[config.mk]
export PLATFORM = ihp-sg13g2
export DESIGN_NAME = div_seq
export DESIGN_NICKNAME = d
export VERILOG_FILES = /design/src/rtl/rv32ima_pkg.sv /design/src/rtl/div_step.sv /design/src/rtl/div_seq.sv
export SDC_FILE = /design/constraint.sdc
export NUM_CORES = 1
export LEC_CHECK = 0
export BUFFER_PORTS_ARGS = -buffer_cell sg13g2_buf_4
export CAP_MARGIN = 20
export CORE_ASPECT_RATIO = 1.1
export CORE_MARGIN = 20
export CORE_UTILIZATION = 50
export DETAILED_ROUTE_END_ITERATION = 6
export PLACE_DENSITY = 0.76
export SLEW_MARGIN = 25
export SYNTH_ARGS = -nofsm -noshare
export SYNTH_HDL_FRONTEND = slang
export SYNTH_SLANG_ARGS = --single-unit
[constraint.sdc]
create_clock -name clk -period 3.2 [get_ports clk]
set_clock_uncertainty 0.05 [all_clocks]
set_input_delay 0.48 -clock clk [delete_from_list [all_inputs] [get_ports clk]]
set_output_delay 0.48 -clock clk [all_outputs]
set_load 0.01 [all_outputs]
[src/rtl/rv32ima_pkg.sv]
// Shared types for the sequential divider: operation and FSM state
// encodings, the common operand width, and small op-decoding helpers.
package rv32ima_pkg;

  localparam int BIT_WIDTH = 32;

  typedef enum logic [1:0] {
    OP_DIV  = 2'b00,
    OP_DIVU = 2'b01,
    OP_REM  = 2'b10,
    OP_REMU = 2'b11
  } div_op_t;

  typedef enum logic [2:0] {
    ST_IDLE = 3'd0,
    ST_PREP = 3'd1,
    ST_CALC = 3'd2,
    ST_FIX  = 3'd3,
    ST_DONE = 3'd4
  } div_state_t;

  // True for the two's-complement operations (DIV, REM).
  function automatic logic op_is_signed(input div_op_t op);
    return (op == OP_DIV) || (op == OP_REM);
  endfunction

  // True when the remainder, not the quotient, is the result.
  function automatic logic op_is_rem(input div_op_t op);
    return (op == OP_REM) || (op == OP_REMU);
  endfunction

endpackage

[src/rtl/div_step.sv]
// One restoring radix-2 division iteration, purely combinational.
// quo_i carries the not-yet-consumed dividend bits at the top and the
// quotient bits produced so far at the bottom; each step consumes the
// dividend MSB and shifts one quotient bit in at the LSB.
module div_step
  import rv32ima_pkg::*;
#(
  parameter int WIDTH = BIT_WIDTH
) (
  input  logic [WIDTH-1:0] rem_i,
  input  logic [WIDTH-1:0] quo_i,
  input  logic [WIDTH-1:0] div_i,
  output logic [WIDTH-1:0] rem_o,
  output logic [WIDTH-1:0] quo_o
);

  logic [WIDTH:0] shifted_s;
  logic [WIDTH:0] diff_s;

  // Shift in the next dividend bit, trial-subtract, restore on borrow.
  always_comb begin
    shifted_s = {rem_i, quo_i[WIDTH-1]};
    diff_s    = shifted_s - {1'b0, div_i};
    if (diff_s[WIDTH] == 1'b0) begin
      rem_o = diff_s[WIDTH-1:0];
      quo_o = {quo_i[WIDTH-2:0], 1'b1};
    end else begin
      rem_o = shifted_s[WIDTH-1:0];
      quo_o = {quo_i[WIDTH-2:0], 1'b0};
    end
  end

endmodule

[src/rtl/div_seq.sv]
// Sequential restoring divider for DIV/DIVU/REM/REMU with valid/ready
// handshakes on request and response, plus flush.
// Optional feature macro: DIV_SEQ_EARLY_OUT_EN -- when defined, divide-by-
// zero and signed overflow are resolved in PREP and jump straight to DONE.
module div_seq
  import rv32ima_pkg::*;
#(
  parameter int WIDTH = BIT_WIDTH
) (
  input  logic             clk,
  input  logic             rst,
  input  logic             req_valid,
  output logic             req_ready,
  input  logic [1:0]       req_op,
  input  logic [WIDTH-1:0] req_a,
  input  logic [WIDTH-1:0] req_b,
  output logic             resp_valid,
  input  logic             resp_ready,
  output logic [WIDTH-1:0] resp_data,
  input  logic             flush,
  output logic             busy
);

  localparam logic [4:0] CNT_LAST = 5'(WIDTH - 1);

  div_state_t       state_q, state_d, state_nx_s;
  div_op_t          op_q, op_d;
  logic [WIDTH-1:0] quo_q, quo_d;   // dividend in, quotient out
  logic [WIDTH-1:0] rem_q, rem_d;   // partial remainder
  logic [WIDTH-1:0] dvs_q, dvs_d;   // divisor (magnitude after PREP)
  logic [WIDTH-1:0] res_q, res_d;   // response register
  logic [4:0]       cnt_q, cnt_d;
  logic             q_neg_q, q_neg_d;
  logic             r_neg_q, r_neg_d;

  logic [WIDTH-1:0] step_rem_s;
  logic [WIDTH-1:0] step_quo_s;
  logic             a_neg_s;
  logic             b_neg_s;
  logic             b_zero_s;
  logic [WIDTH-1:0] q_fix_s;
  logic [WIDTH-1:0] r_fix_s;
`ifdef DIV_SEQ_EARLY_OUT_EN
  logic             ovf_s;
`endif

  div_step #(.WIDTH(WIDTH)) u_step (
    .rem_i (rem_q),
    .quo_i (quo_q),
    .div_i (dvs_q),
    .rem_o (step_rem_s),
    .quo_o (step_quo_s)
  );

  // Next-state and datapath computation for every FSM state.
  always_comb begin
    state_nx_s = state_q;
    op_d       = op_q;
    quo_d      = quo_q;
    rem_d      = rem_q;
    dvs_d      = dvs_q;
    res_d      = res_q;
    cnt_d      = cnt_q;
    q_neg_d    = q_neg_q;
    r_neg_d    = r_neg_q;

    a_neg_s  = op_is_signed(op_q) & quo_q[WIDTH-1];
    b_neg_s  = op_is_signed(op_q) & dvs_q[WIDTH-1];
    b_zero_s = (dvs_q == {WIDTH{1'b0}});
    q_fix_s  = q_neg_q ? (-quo_q) : quo_q;
    r_fix_s  = r_neg_q ? (-rem_q) : rem_q;
`ifdef DIV_SEQ_EARLY_OUT_EN
    ovf_s    = op_is_signed(op_q)
             & (quo_q == {1'b1, {(WIDTH-1){1'b0}}})
             & (dvs_q == {WIDTH{1'b1}});
`endif

    case (state_q)
      ST_IDLE: begin
        // Latching is gated by flush so a flushed request leaves no trace.
        if (req_valid && !flush) begin
          op_d       = div_op_t'(req_op);
          quo_d      = req_a;
          dvs_d      = req_b;
          state_nx_s = ST_PREP;
        end else begin
          state_nx_s = ST_IDLE;
        end
      end
      ST_PREP: begin
        quo_d   = a_neg_s ? (-quo_q) : quo_q;
        dvs_d   = b_neg_s ? (-dvs_q) : dvs_q;
        rem_d   = {WIDTH{1'b0}};
        // A zero divisor yields an all-ones magnitude quotient, which must
        // stay all ones, so its sign is never applied.
        q_neg_d = (a_neg_s ^ b_neg_s) & ~b_zero_s;
        r_neg_d = a_neg_s;
        cnt_d   = CNT_LAST;
        state_nx_s = ST_CALC;
`ifdef DIV_SEQ_EARLY_OUT_EN
        if (b_zero_s) begin
          res_d      = op_is_rem(op_q) ? quo_q : {WIDTH{1'b1}};
          state_nx_s = ST_DONE;
        end else if (ovf_s) begin
          res_d      = op_is_rem(op_q) ? {WIDTH{1'b0}} : quo_q;
          state_nx_s = ST_DONE;
        end else begin
          state_nx_s = ST_CALC;
        end
`endif
      end
      ST_CALC: begin
        rem_d = step_rem_s;
        quo_d = step_quo_s;
        if (cnt_q == 5'd0) begin
          state_nx_s = ST_FIX;
        end else begin
          cnt_d = cnt_q - 5'd1;
        end
      end
      ST_FIX: begin
        res_d      = op_is_rem(op_q) ? r_fix_s : q_fix_s;
        state_nx_s = ST_DONE;
      end
      ST_DONE: begin
        if (resp_ready) begin
          state_nx_s = ST_IDLE;
        end else begin
          state_nx_s = ST_DONE;
        end
      end
      default: begin
        state_nx_s = ST_IDLE;
      end
    endcase

    // Flush wins over any transition, including a DONE handshake.
    if (flush) begin
      state_d = ST_IDLE;
    end else begin
      state_d = state_nx_s;
    end
  end

  // State and datapath registers with synchronous reset.
  always_ff @(posedge clk) begin
    if (rst) begin
      state_q <= ST_IDLE;
      op_q    <= OP_DIV;
      quo_q   <= {WIDTH{1'b0}};
      rem_q   <= {WIDTH{1'b0}};
      dvs_q   <= {WIDTH{1'b0}};
      res_q   <= {WIDTH{1'b0}};
      cnt_q   <= 5'd0;
      q_neg_q <= 1'b0;
      r_neg_q <= 1'b0;
    end else begin
      state_q <= state_d;
      op_q    <= op_d;
      quo_q   <= quo_d;
      rem_q   <= rem_d;
      dvs_q   <= dvs_d;
      res_q   <= res_d;
      cnt_q   <= cnt_d;
      q_neg_q <= q_neg_d;
      r_neg_q <= r_neg_d;
    end
  end

  // Handshake and status outputs decode directly from the state register.
  always_comb begin
    req_ready  = (state_q == ST_IDLE);
    resp_valid = (state_q == ST_DONE);
    busy       = (state_q != ST_IDLE);
    resp_data  = res_q;
  end

endmodule

==> results.yml, run 1 <==
status:
  status: "finished, violations left"
  violations: "max-fanout violations"
clock_network:
  clk_pin_slew_ns: 0.03
  cts_sinks: 140
  max-clock-path-buffers: 3
  cts_resized: 0
  htreeDepth: 5
  cts_inserted_buffers: 49
  cts_root_buffer: "buf_8"
  cts_tree: "built"
  postCtsSetupBuffers: 0
  clk_latency_ns: 0.37
  cts_hold_buf: 0
finish:
  final_cell_mix: "o21ai_1 (206), nor2_1 (156), nand2_1 (150)"
  area_growth_pct: 15.8
  final_layout_size_suffix_gt1_share_pct: 8.95
  layout_commonest_cell: "o21ai_1"
  antenna_cells: 0
  fill_cells: 2215
  final_cells: 1833
  fin_nets: 1894
worst_setup_path:
  rrSetupSlack_ns: 0.35
  cp-start-kind: "flip-flop"
  cp_cell_sequence: "buf_1 -> nor2b_1 -> a221oi_1 -> and4_1 -> o21ai_1 -> a221oi_1 -> a221oi_1 -> nor2_1 -> a21oi_1 -> o21ai_1 -> buf_1 -> a21oi_1 -> xnor2_1 -> o21ai_1"
  rr_startpoint: "dvs_q[2]"
  path_class: "flip-flop to flip-flop"
  required_ns: 3.39
  crit_family: "compound AO/OA/AOI/OAI gates"
  cpPeakStageDelay_ns: 0.36
  r2r-end: "rem_q[1]"
  crit_fanout: 8
  cp_slowest_cell: "a221oi_1"
  worst-r2r-cell-count: 14
  cp_num_buf_inv: 2
  worstSetupEndpointType: "flip-flop"
  arrival_ns: 3.04
die:
  start_util_pct: 51.4
  num_rows: 55
  nWellTaps: 0
  ioPinCount: 106
  die-area_um2: 59200
  dieWidth_um: 234
  chipHeight_um: 253
  core_area_um2: 40200
placed_design:
  port_buffers: 105
  dpl.hpwl_mm: 35.7
  gp_congestion: 0.533
  dp.cells: 1772
timing:
  rsz0062_at_grt: "no"
  slew_violations: 0
  setup_viol: 0
  fanout_violations: 1
  whs_ns: 0.225
  max_freq_mhz: 351
  hold_violations: 0
  max_slew_margin_pct: 80.9
  min_period_ns: 2.85
  min_period_over_period_pct: 89.1
  tns_ns: 0
  tightest_slew_ns: 0.479
global_route:
  first_global_vias: 11273
  grt_max_degree: 17
  grt_usage_pct: 10.1
  grt_pass1_wl_mm: 72.1
  grt_overflow_total: 0
  antenna_found_initial: 0
yosys:
  post_synth_num_cell_types: 35
  netlist_area_um2: 20700
  yosys-top-cells-area: "dfrbpq_1 (33%), o21ai_1 (9.0%), xnor2_1 (6.7%)"
  postSynthAreaPerCell_um2: 13.1
  ys_ff_latch: 140
  ys.flop_type: "dfrbpq_1"
  synth_top_area_share_pct: 33.2
  syn_inst: 1580
  ys_seq_area_share_pct: 33.2
  synth_top_area_cell: "dfrbpq_1"
  synth_warnings: 1
pwr:
  power.internal_mw: 4.20
  leakage_nw: 1150
  switching_share_pct: 21.1
  peakVddDrop_uv: 3630
  p_switching_mw: 1.12
  pwr-share-seq_pct: 46.9
  powerDensity_nw_per_um2: 222
  clkPwrFrac_pct: 40.9
  pwr-share-comb_pct: 12.2
route:
  dr_wl_metal3_mm: 20.1
  ant_nets: 0
  dr.pass1.iters: 5
  via_count: 11363
  vias_per_cell: 6.20
  route.detailed.drc: 0
  highest_layer: "Metal5"
  avgRoutedWirePerCell_um: 24.8
  drt_iter0_markers: 670
  wl_metal2_mm: 23.2
  wl_metal4_mm: 2.11
  wirelength_mm: 45.5
hold_path:
  worstHoldEndpoint: "quo_q[0]"
  hold_class: "input port to flip-flop"
  worstHoldPathCells: 2
  min_from: "rst"
job:
  cap_violations: 0
==> cell usage after synthesis, types with 2 or more instances <==
library cell / instances
a21o_1: 25
a21oi_1: 104
a221oi_1: 29
a22oi_1: 92
and2_1: 12
and3_1: 8
and4_1: 3
buf_1: 142
buf_2: 14
buf_4: 19
buf_8: 18
dfrbpq_1: 140
inv_1: 58
mux2_1: 2
nand2_1: 150
nand2b_1: 59
nand3_1: 26
nand3b_1: 19
nand4_1: 12
nor2_1: 156
nor2b_1: 45
nor3_1: 51
nor4_1: 11
nor4_2: 4
o21ai_1: 206
or2_1: 31
or2_2: 2
or3_1: 10
or4_1: 5
xnor2_1: 96
xor2_1: 27
==> routing by layer <==
layer   vias up  global-route usage, %
Metal1     5823                      -
Metal2     5161                   25.3
Metal3      375                   16.0
Metal4        4                  0.153
Metal5        -                      0
==> how the worst max path moves through the flow <==
stage                     slack [ns]  cells after the start  startpoint            end
after floorplan                 0.82                     15    rem_q[0]  resp_data[29]
after global placement          0.55                     14    dvs_q[2]       rem_q[3]
after detailed placement        0.41                     14    dvs_q[2]       rem_q[1]
after CTS                       0.38                     14    dvs_q[2]       rem_q[1]
after global routing            0.13                     14    dvs_q[2]       rem_q[7]
final                           0.35                     14    dvs_q[2]       rem_q[1]
==> metrics by stage <==
stage          power, mW  setup WS, ns  util [%]  cell area, µm²
2_1_floorplan       2.98         0.822         -           21700
3_3_place_gp        3.13         0.549      55.6           22400
3_5_place_dp        3.14         0.411      55.6           22400
4_1_cts             5.32         0.380      59.5           23900
5_1_grt             5.49         0.128      59.5           23900
6_report            5.32         0.349      59.5           23900
==> sequential cells by signal, summed over array words and instances, names as in the netlist <==
name       count
cnt_q          5
dvs_q         32
op_q           2
q_neg_q        1
quo_q         32
r_neg_q        1
rem_q         32
resp_data     32
state_q        3
==> kinds of logic (layout without fill, tap and decap cells) <==
logic type                count (synthesis)  count (layout)  share of synthesized area, %
xor gates and xnor gates                123             123                          8.64
buffers and inverters                   251             365                          10.5
and+or+nand+nor                         606             606                          25.3
AOI/OAI and AO/OA                       457             457                          22.1
other                                     1             140                        0.0351
DFF                                     140             140                          33.2
muxes                                     2               2                         0.176
==> power groups by stage <==
stage	clock (mW)	sequential [mW]	combinational, mW
after floorplan	0	2.47	0.510
final	2.18	2.49	0.648
after CTS	2.19	2.49	0.639
after global placement	0	2.51	0.624
after global routing	2.27	2.50	0.720
after detailed placement	0	2.51	0.633
==> area by class of cell <==
type	count	area, µm²	area share (%)
clock buffer	49	1500	6.29
inverter	58	316	1.32
multi-input combinational	1188	11600	48.6
tie	140	1020	4.25
clock inverter	12	65.3	0.273
timing repair buffer	246	2550	10.7
sequential	140	6860	28.7
(Power assumes the default switching activity.)
==> inputs of run 2 (changes only) <==
- GPL_TIMING_DRIVEN: default -> 0
==> run 2 against run 1 <==
  * The run still ends with max-fanout violations unresolved
  * Combinational power up 19%
  * Clock power about the same
  * Maximum frequency decreased by 5.9%
  * Setup slack worse by 0.18 ns
  * Register-to-register slack worse by 0.18 ns
  * Critical path depth rose by 6
  * Sequential share of layout area decreased by 1.8 points
  * Routed wire length rose by 28%
  * Utilization up 4.1 points
  * Worst hold slack improved by 0.016 ns
  * Largest cell class unchanged
  * Largest power group unchanged
==> results.yml, run 2 (same netlist as run 1, synthesis figures left out) <==
pwr:
  peakVddDrop_uv: 7190
  finalPower_mw: 5.41
  powerDensity_nw_per_um2: 212
  leakage_nw: 1080
die:
  ioPinCount: 106
  nWellTaps: 0
  core_area_um2: 40200
  start_util_pct: 51.4
  chipHeight_um: 253
  die-area_um2: 59200
  dieWidth_um: 234
  num_rows: 55
global_route:
  first_global_vias: 12024
  grt_pass1_wl_mm: 86.8
  grt_overflow_total: 0
  grt_max_degree: 17
  grt_usage_pct: 12.8
  antenna_found_initial: 0
status:
  violations: "max-fanout violations"
  status: "finished, violations left"
worst_setup_path:
  rr_startpoint: "rem_q[0]"
  required_ns: 3.39
  cp_slowest_cell: "and4_2"
  crit_cells: 20
  worst-r2r-cell-count: 20
  path_class: "flip-flop to flip-flop"
  cp_num_buf_inv: 8
  cp-startpoint: "rem_q[0]"
  r2r-end: "rem_q[13]"
  worstSetupEndpointType: "flip-flop"
  cp-start-kind: "flip-flop"
  crit_family: "compound AO/OA/AOI/OAI gates"
  cpPeakStageDelay_ns: 0.26
  rrSetupSlack_ns: 0.17
  crit_fanout: 8
  crit_end: "rem_q[13]"
  cp_cell_sequence: "buf_8 -> buf_2 -> nor2b_1 -> a221oi_1 -> and4_2 -> o21ai_1 -> a221oi_1 -> buf_2 -> a221oi_1 -> buf_4 -> buf_1 -> nor2_2 -> a21oi_1 -> o21ai_1 -> buf_1 -> buf_2 -> buf_1 -> a21oi_1 -> xnor2_1 -> o21ai_1"
  arrival_ns: 3.22
timing:
  min_period_over_period_pct: 94.7
  hold_violations: 0
  tns_ns: 0
  setup_viol: 0
  tightest_slew_ns: 0.387
  max_freq_mhz: 330
  max_slew_margin_pct: 84.6
  whs_ns: 0.241
  slew_violations: 0
  fanout_violations: 1
  min_period_ns: 3.03
  rsz0062_at_grt: "no"
clock_network:
  cts_sinks: 140
  cts_tree: "built"
  max-clock-path-buffers: 3
  cts_hold_buf: 0
  clk_pin_slew_ns: 0.03
  cts_inserted_buffers: 49
  clk_latency_ns: 0.37
  cts_root_buffer: "buf_8"
  htreeDepth: 5
route:
  wirelength_mm: 58.1
  drt_iter0_markers: 1148
  vias_per_cell: 6.38
  via_count: 12712
  dr.pass1.iters: 5
  route.detailed.drc: 0
  avgRoutedWirePerCell_um: 29.1
  ant_nets: 0
finish:
  fin_nets: 2054
  area_growth_pct: 23.7
  layout_commonest_cell: "buf_1"
  final_layout_size_suffix_gt1_share_pct: 11.1
  postLayoutCoreUtil_pct: 63.5
  antenna_cells: 0
  final_cells: 1993
  final_cell_mix: "buf_1 (245), o21ai_1 (206), nor2_1 (155), nand2_1 (150)"
placed_design:
  port_buffers: 104
  dpl.hpwl_mm: 46.4
  gp_congestion: 0.532
  dp.cells: 1930
job:
  cap_violations: 0
hold_path:
  hold_class: "input port to flip-flop"
## run 2: how the worst min path moves through the flow
stage                        startpoint       endpoint  cells after the start
after detailed placement  resp_data[19]  resp_data[19]                      2
final                          req_b[0]       dvs_q[0]                      3
after global routing           req_b[0]       dvs_q[0]                      3
after CTS                      req_b[0]       dvs_q[0]                      3
after floorplan                 op_q[0]        op_q[0]                      2
after global placement          op_q[0]        op_q[0]                      2
## run 2: routing by layer
layer / share of wire, % / wire length, µm / vias up / GRT usage, %
Metal5: 0.076 / 44 / - / 0
Metal4: 9.9 / 5750 / 9 / 1.34
Metal3: 44 / 25300 / 783 / 19.7
Metal2: 46 / 26900 / 5763 / 31.3
Metal1: - / - / 6157 / -
## run 2: stage by stage
| step | area (µm²) | setup slack (ns) |
|---|---|---|
| 6_report | 25600 | 0.170 |
| 5_1_grt | 25600 | 0.0153 |
| 4_1_cts | 25500 | 0.0100 |
| 3_5_place_dp | 24000 | -0.0867 |
| 3_3_place_gp | 23200 | 0.411 |
| 2_1_floorplan | 21700 | 0.822 |
## run 2: final cells by class
| cell class | count | area (µm²) |
|---|---|---|
| Buffer | 193 | 1860 |
| Clock buffer | 49 | 1500 |
| Clock inverter | 12 | 65.3 |
| Fill cell | 2141 | 14700 |
| Inverter | 58 | 316 |
| Multi-Input combinational cell | 1188 | 11600 |
| Sequential cell | 140 | 6860 |
| Tie cell | 140 | 1020 |
| Timing Repair Buffer | 213 | 2310 |
## run 2: worst reg2reg max path, stage by stage (launching register included)
cell      delay (ns)
dfrbpq_1        0.18
buf_8           0.08
buf_2           0.13
nor2b_1         0.08
a221oi_1        0.20
and4_2          0.26
o21ai_1         0.15
a221oi_1        0.20
buf_2           0.13
a221oi_1        0.08
buf_4           0.11
buf_1           0.15
nor2_2          0.14
a21oi_1         0.07
o21ai_1         0.12
buf_1           0.13
buf_2           0.11
buf_1           0.18
a21oi_1         0.14
xnor2_1         0.12
o21ai_1         0.09
## run 2: repair_timing
item                                    in CTS  in global routing
pin swaps                                    1                  1
gates resized for setup                      0                  8
endpoints found under the setup margin      16                 24
setup buffers                                2                  0
## run 2: power by group
group	switching, mW	internal [mW]
clock network	0.692	1.49
registers	0.0162	2.44
logic	0.470	0.301
total	1.18	4.23
==> inputs of run 3 (changes only) <==
- CORE_ASPECT_RATIO: 1.1 -> default
==> run 3 against run 2 <==
  * The run still ends with max-fanout violations unresolved
  * Worst hold slack better by 0.0029 ns
  * Sequential cell count unchanged
  * Register-to-register slack better by 0.05 ns
  * Sequential share of layout area about the same
  * Global-route usage about the same
  * First-iteration DRC count down 5.9%
  * Cell area about the same
  * Clock power about the same
  * Clock-buffer cell count unchanged
  * Critical path depth unchanged
  * Non-clock buffer count unchanged
  * Utilization down 0.71 points
  * Critical path type unchanged
  * Highest routed layer unchanged
==> results.yml, run 3 (same netlist as run 1, synthesis figures left out) <==
status:
  status: "finished, violations left"
  violations: "max-fanout violations"
job:
  cap_violations: 0
clock_network:
  clk_latency_ns: 0.37
  clk_pin_slew_ns: 0.03
  cts_inserted_buffers: 49
  cts_sinks: 140
  cts_hold_buf: 0
  htreeDepth: 5
  max-clock-path-buffers: 3
  cts_root_buffer: "buf_8"
  cts_tree: "built"
worst_setup_path:
  r2r-end: "rem_q[6]"
  cpMostUsedCell: "buf_1"
  rr_startpoint: "dvs_q[2]"
  cp_slowest_cell: "o21ai_1"
  arrival_ns: 3.16
  path_class: "flip-flop to flip-flop"
  cp-start-kind: "flip-flop"
  crit_fanout: 8
  cp_cell_sequence: "buf_1 -> buf_1 -> nor2b_1 -> a221oi_1 -> and4_1 -> o21ai_1 -> a221oi_1 -> buf_2 -> a221oi_1 -> buf_4 -> buf_1 -> nor2_2 -> a21oi_1 -> or3_1 -> buf_2 -> buf_2 -> buf_1 -> a21oi_1 -> xnor2_1 -> o21ai_1"
  crit_end: "rem_q[6]"
  worst-r2r-cell-count: 20
  cpPeakStageDelay_ns: 0.22
  rrSetupSlack_ns: 0.22
  required_ns: 3.38
  cp-startpoint: "dvs_q[2]"
  worstSetupEndpointType: "flip-flop"
global_route:
  grt_util_metal2_pct: 30.9
  metal3_usage_pct: 20.0
  grt_overflow_total: 0
  antenna_found_initial: 0
  grtUsagemetal4_pct: 1.55
  grt_usage_pct: 12.8
  grt_max_degree: 17
  grt.busiest_layer: "Metal2"
  grt_pass1_wl_mm: 86.1
  first_global_vias: 12067
timing:
  slew_violations: 0
  final.setup.worst_slack_ns: 0.224
  tightest_slew_ns: 0.358
  whs_ns: 0.244
  max_freq_mhz: 336
  min_period_ns: 2.98
  setup_viol: 0
  tns_ns: 0
  fanout_violations: 1
  hold_violations: 0
  max_slew_margin_pct: 85.7
  min_period_over_period_pct: 93.0
die:
  nWellTaps: 0
  die-area_um2: 59200
  ioPinCount: 106
  start_util_pct: 50.8
  core_area_um2: 40700
  dieWidth_um: 243
  chipHeight_um: 243
  num_rows: 53
finish:
  final_cells: 1993
  postLayoutCoreUtil_pct: 62.8
  fin_nets: 2054
  final_layout_size_suffix_gt1_share_pct: 11.2
  layout_commonest_cell: "buf_1"
  antenna_cells: 0
  final_cell_mix: "buf_1 (243), o21ai_1 (206), nor2_1 (155), nand2_1 (150)"
  area_growth_pct: 23.7
  stdcell_area_um2: 25600
hold_path:
  worstHoldPathCells: 3
  min_from: "req_op[1]"
  hold_class: "input port to flip-flop"
route:
  route.detailed.drc: 0
  drt_iter0_markers: 1080
  dr.pass1.iters: 5
  ant_nets: 0
  avgRoutedWirePerCell_um: 28.7
  wirelength_mm: 57.2
  vias_per_cell: 6.28
  via_count: 12510
pwr:
  leakage_nw: 1090
  peakVddDrop_uv: 3660
  powerDensity_nw_per_um2: 212
  finalPower_mw: 5.42
placed_design:
  pre_cts_slack_ns: -0.00746
  gp_congestion: 0.535
  placed_area_um2: 24000
  dpl.hpwl_mm: 46.0
  port_buffers: 104
  dp.cells: 1930
[run 3: how the worst min path moves through the flow]
stage / end / slack, ns
6_report: op_q[1] / 0.24
5_1_grt: op_q[1] / 0.21
4_1_cts: op_q[1] / 0.22
3_5_place_dp: op_q[0] / 0.25
3_3_place_gp: resp_data[23] / 0.25
2_1_floorplan: op_q[0] / 0.23
[run 3: layout make-up]
cell class	instances	area, µm²
plain buffers	193	1860
fillers	2219	15100
tie cells	140	1020
multi-input cells	1188	11600
repair buffers	213	2320
clock inverters	12	65.3
inverters	58	316
clock buffers	49	1500
flip-flops and latches	140	6860
[run 3: critical path: cells and delay by family (launching register included)]
kind,cells,cell delay (ns)
compound gates,7,0.92
simple gates,4,0.51
xor+xnor,1,0.11
flops,1,0.17
buf+inv,8,1.06
[run 3: what timing repair did]
item / 4_1_cts / 5_1_grt
resized for setup: 0 / 10
setup buffers: 2 / 0
pin swaps: 1 / 0
hold endpoints to repair: 0 / 0
setup endpoints to repair: 3 / 24
cloned: 0 / 0
[run 3: power by group]
group / total, mW / internal [mW] / switching, mW
registers: 2.45 / 2.44 / 0.0156
clock network: 2.19 / 1.49 / 0.701
logic: 0.773 / 0.301 / 0.472
[run 3: metal layers]
metal | wire length, µm | vias to the layer above
Metal2 | 26400 | 5649
Metal4 | 5590 | 17
Metal5 | 77 | -
Metal1 | - | 6160
Metal3 | 25200 | 684
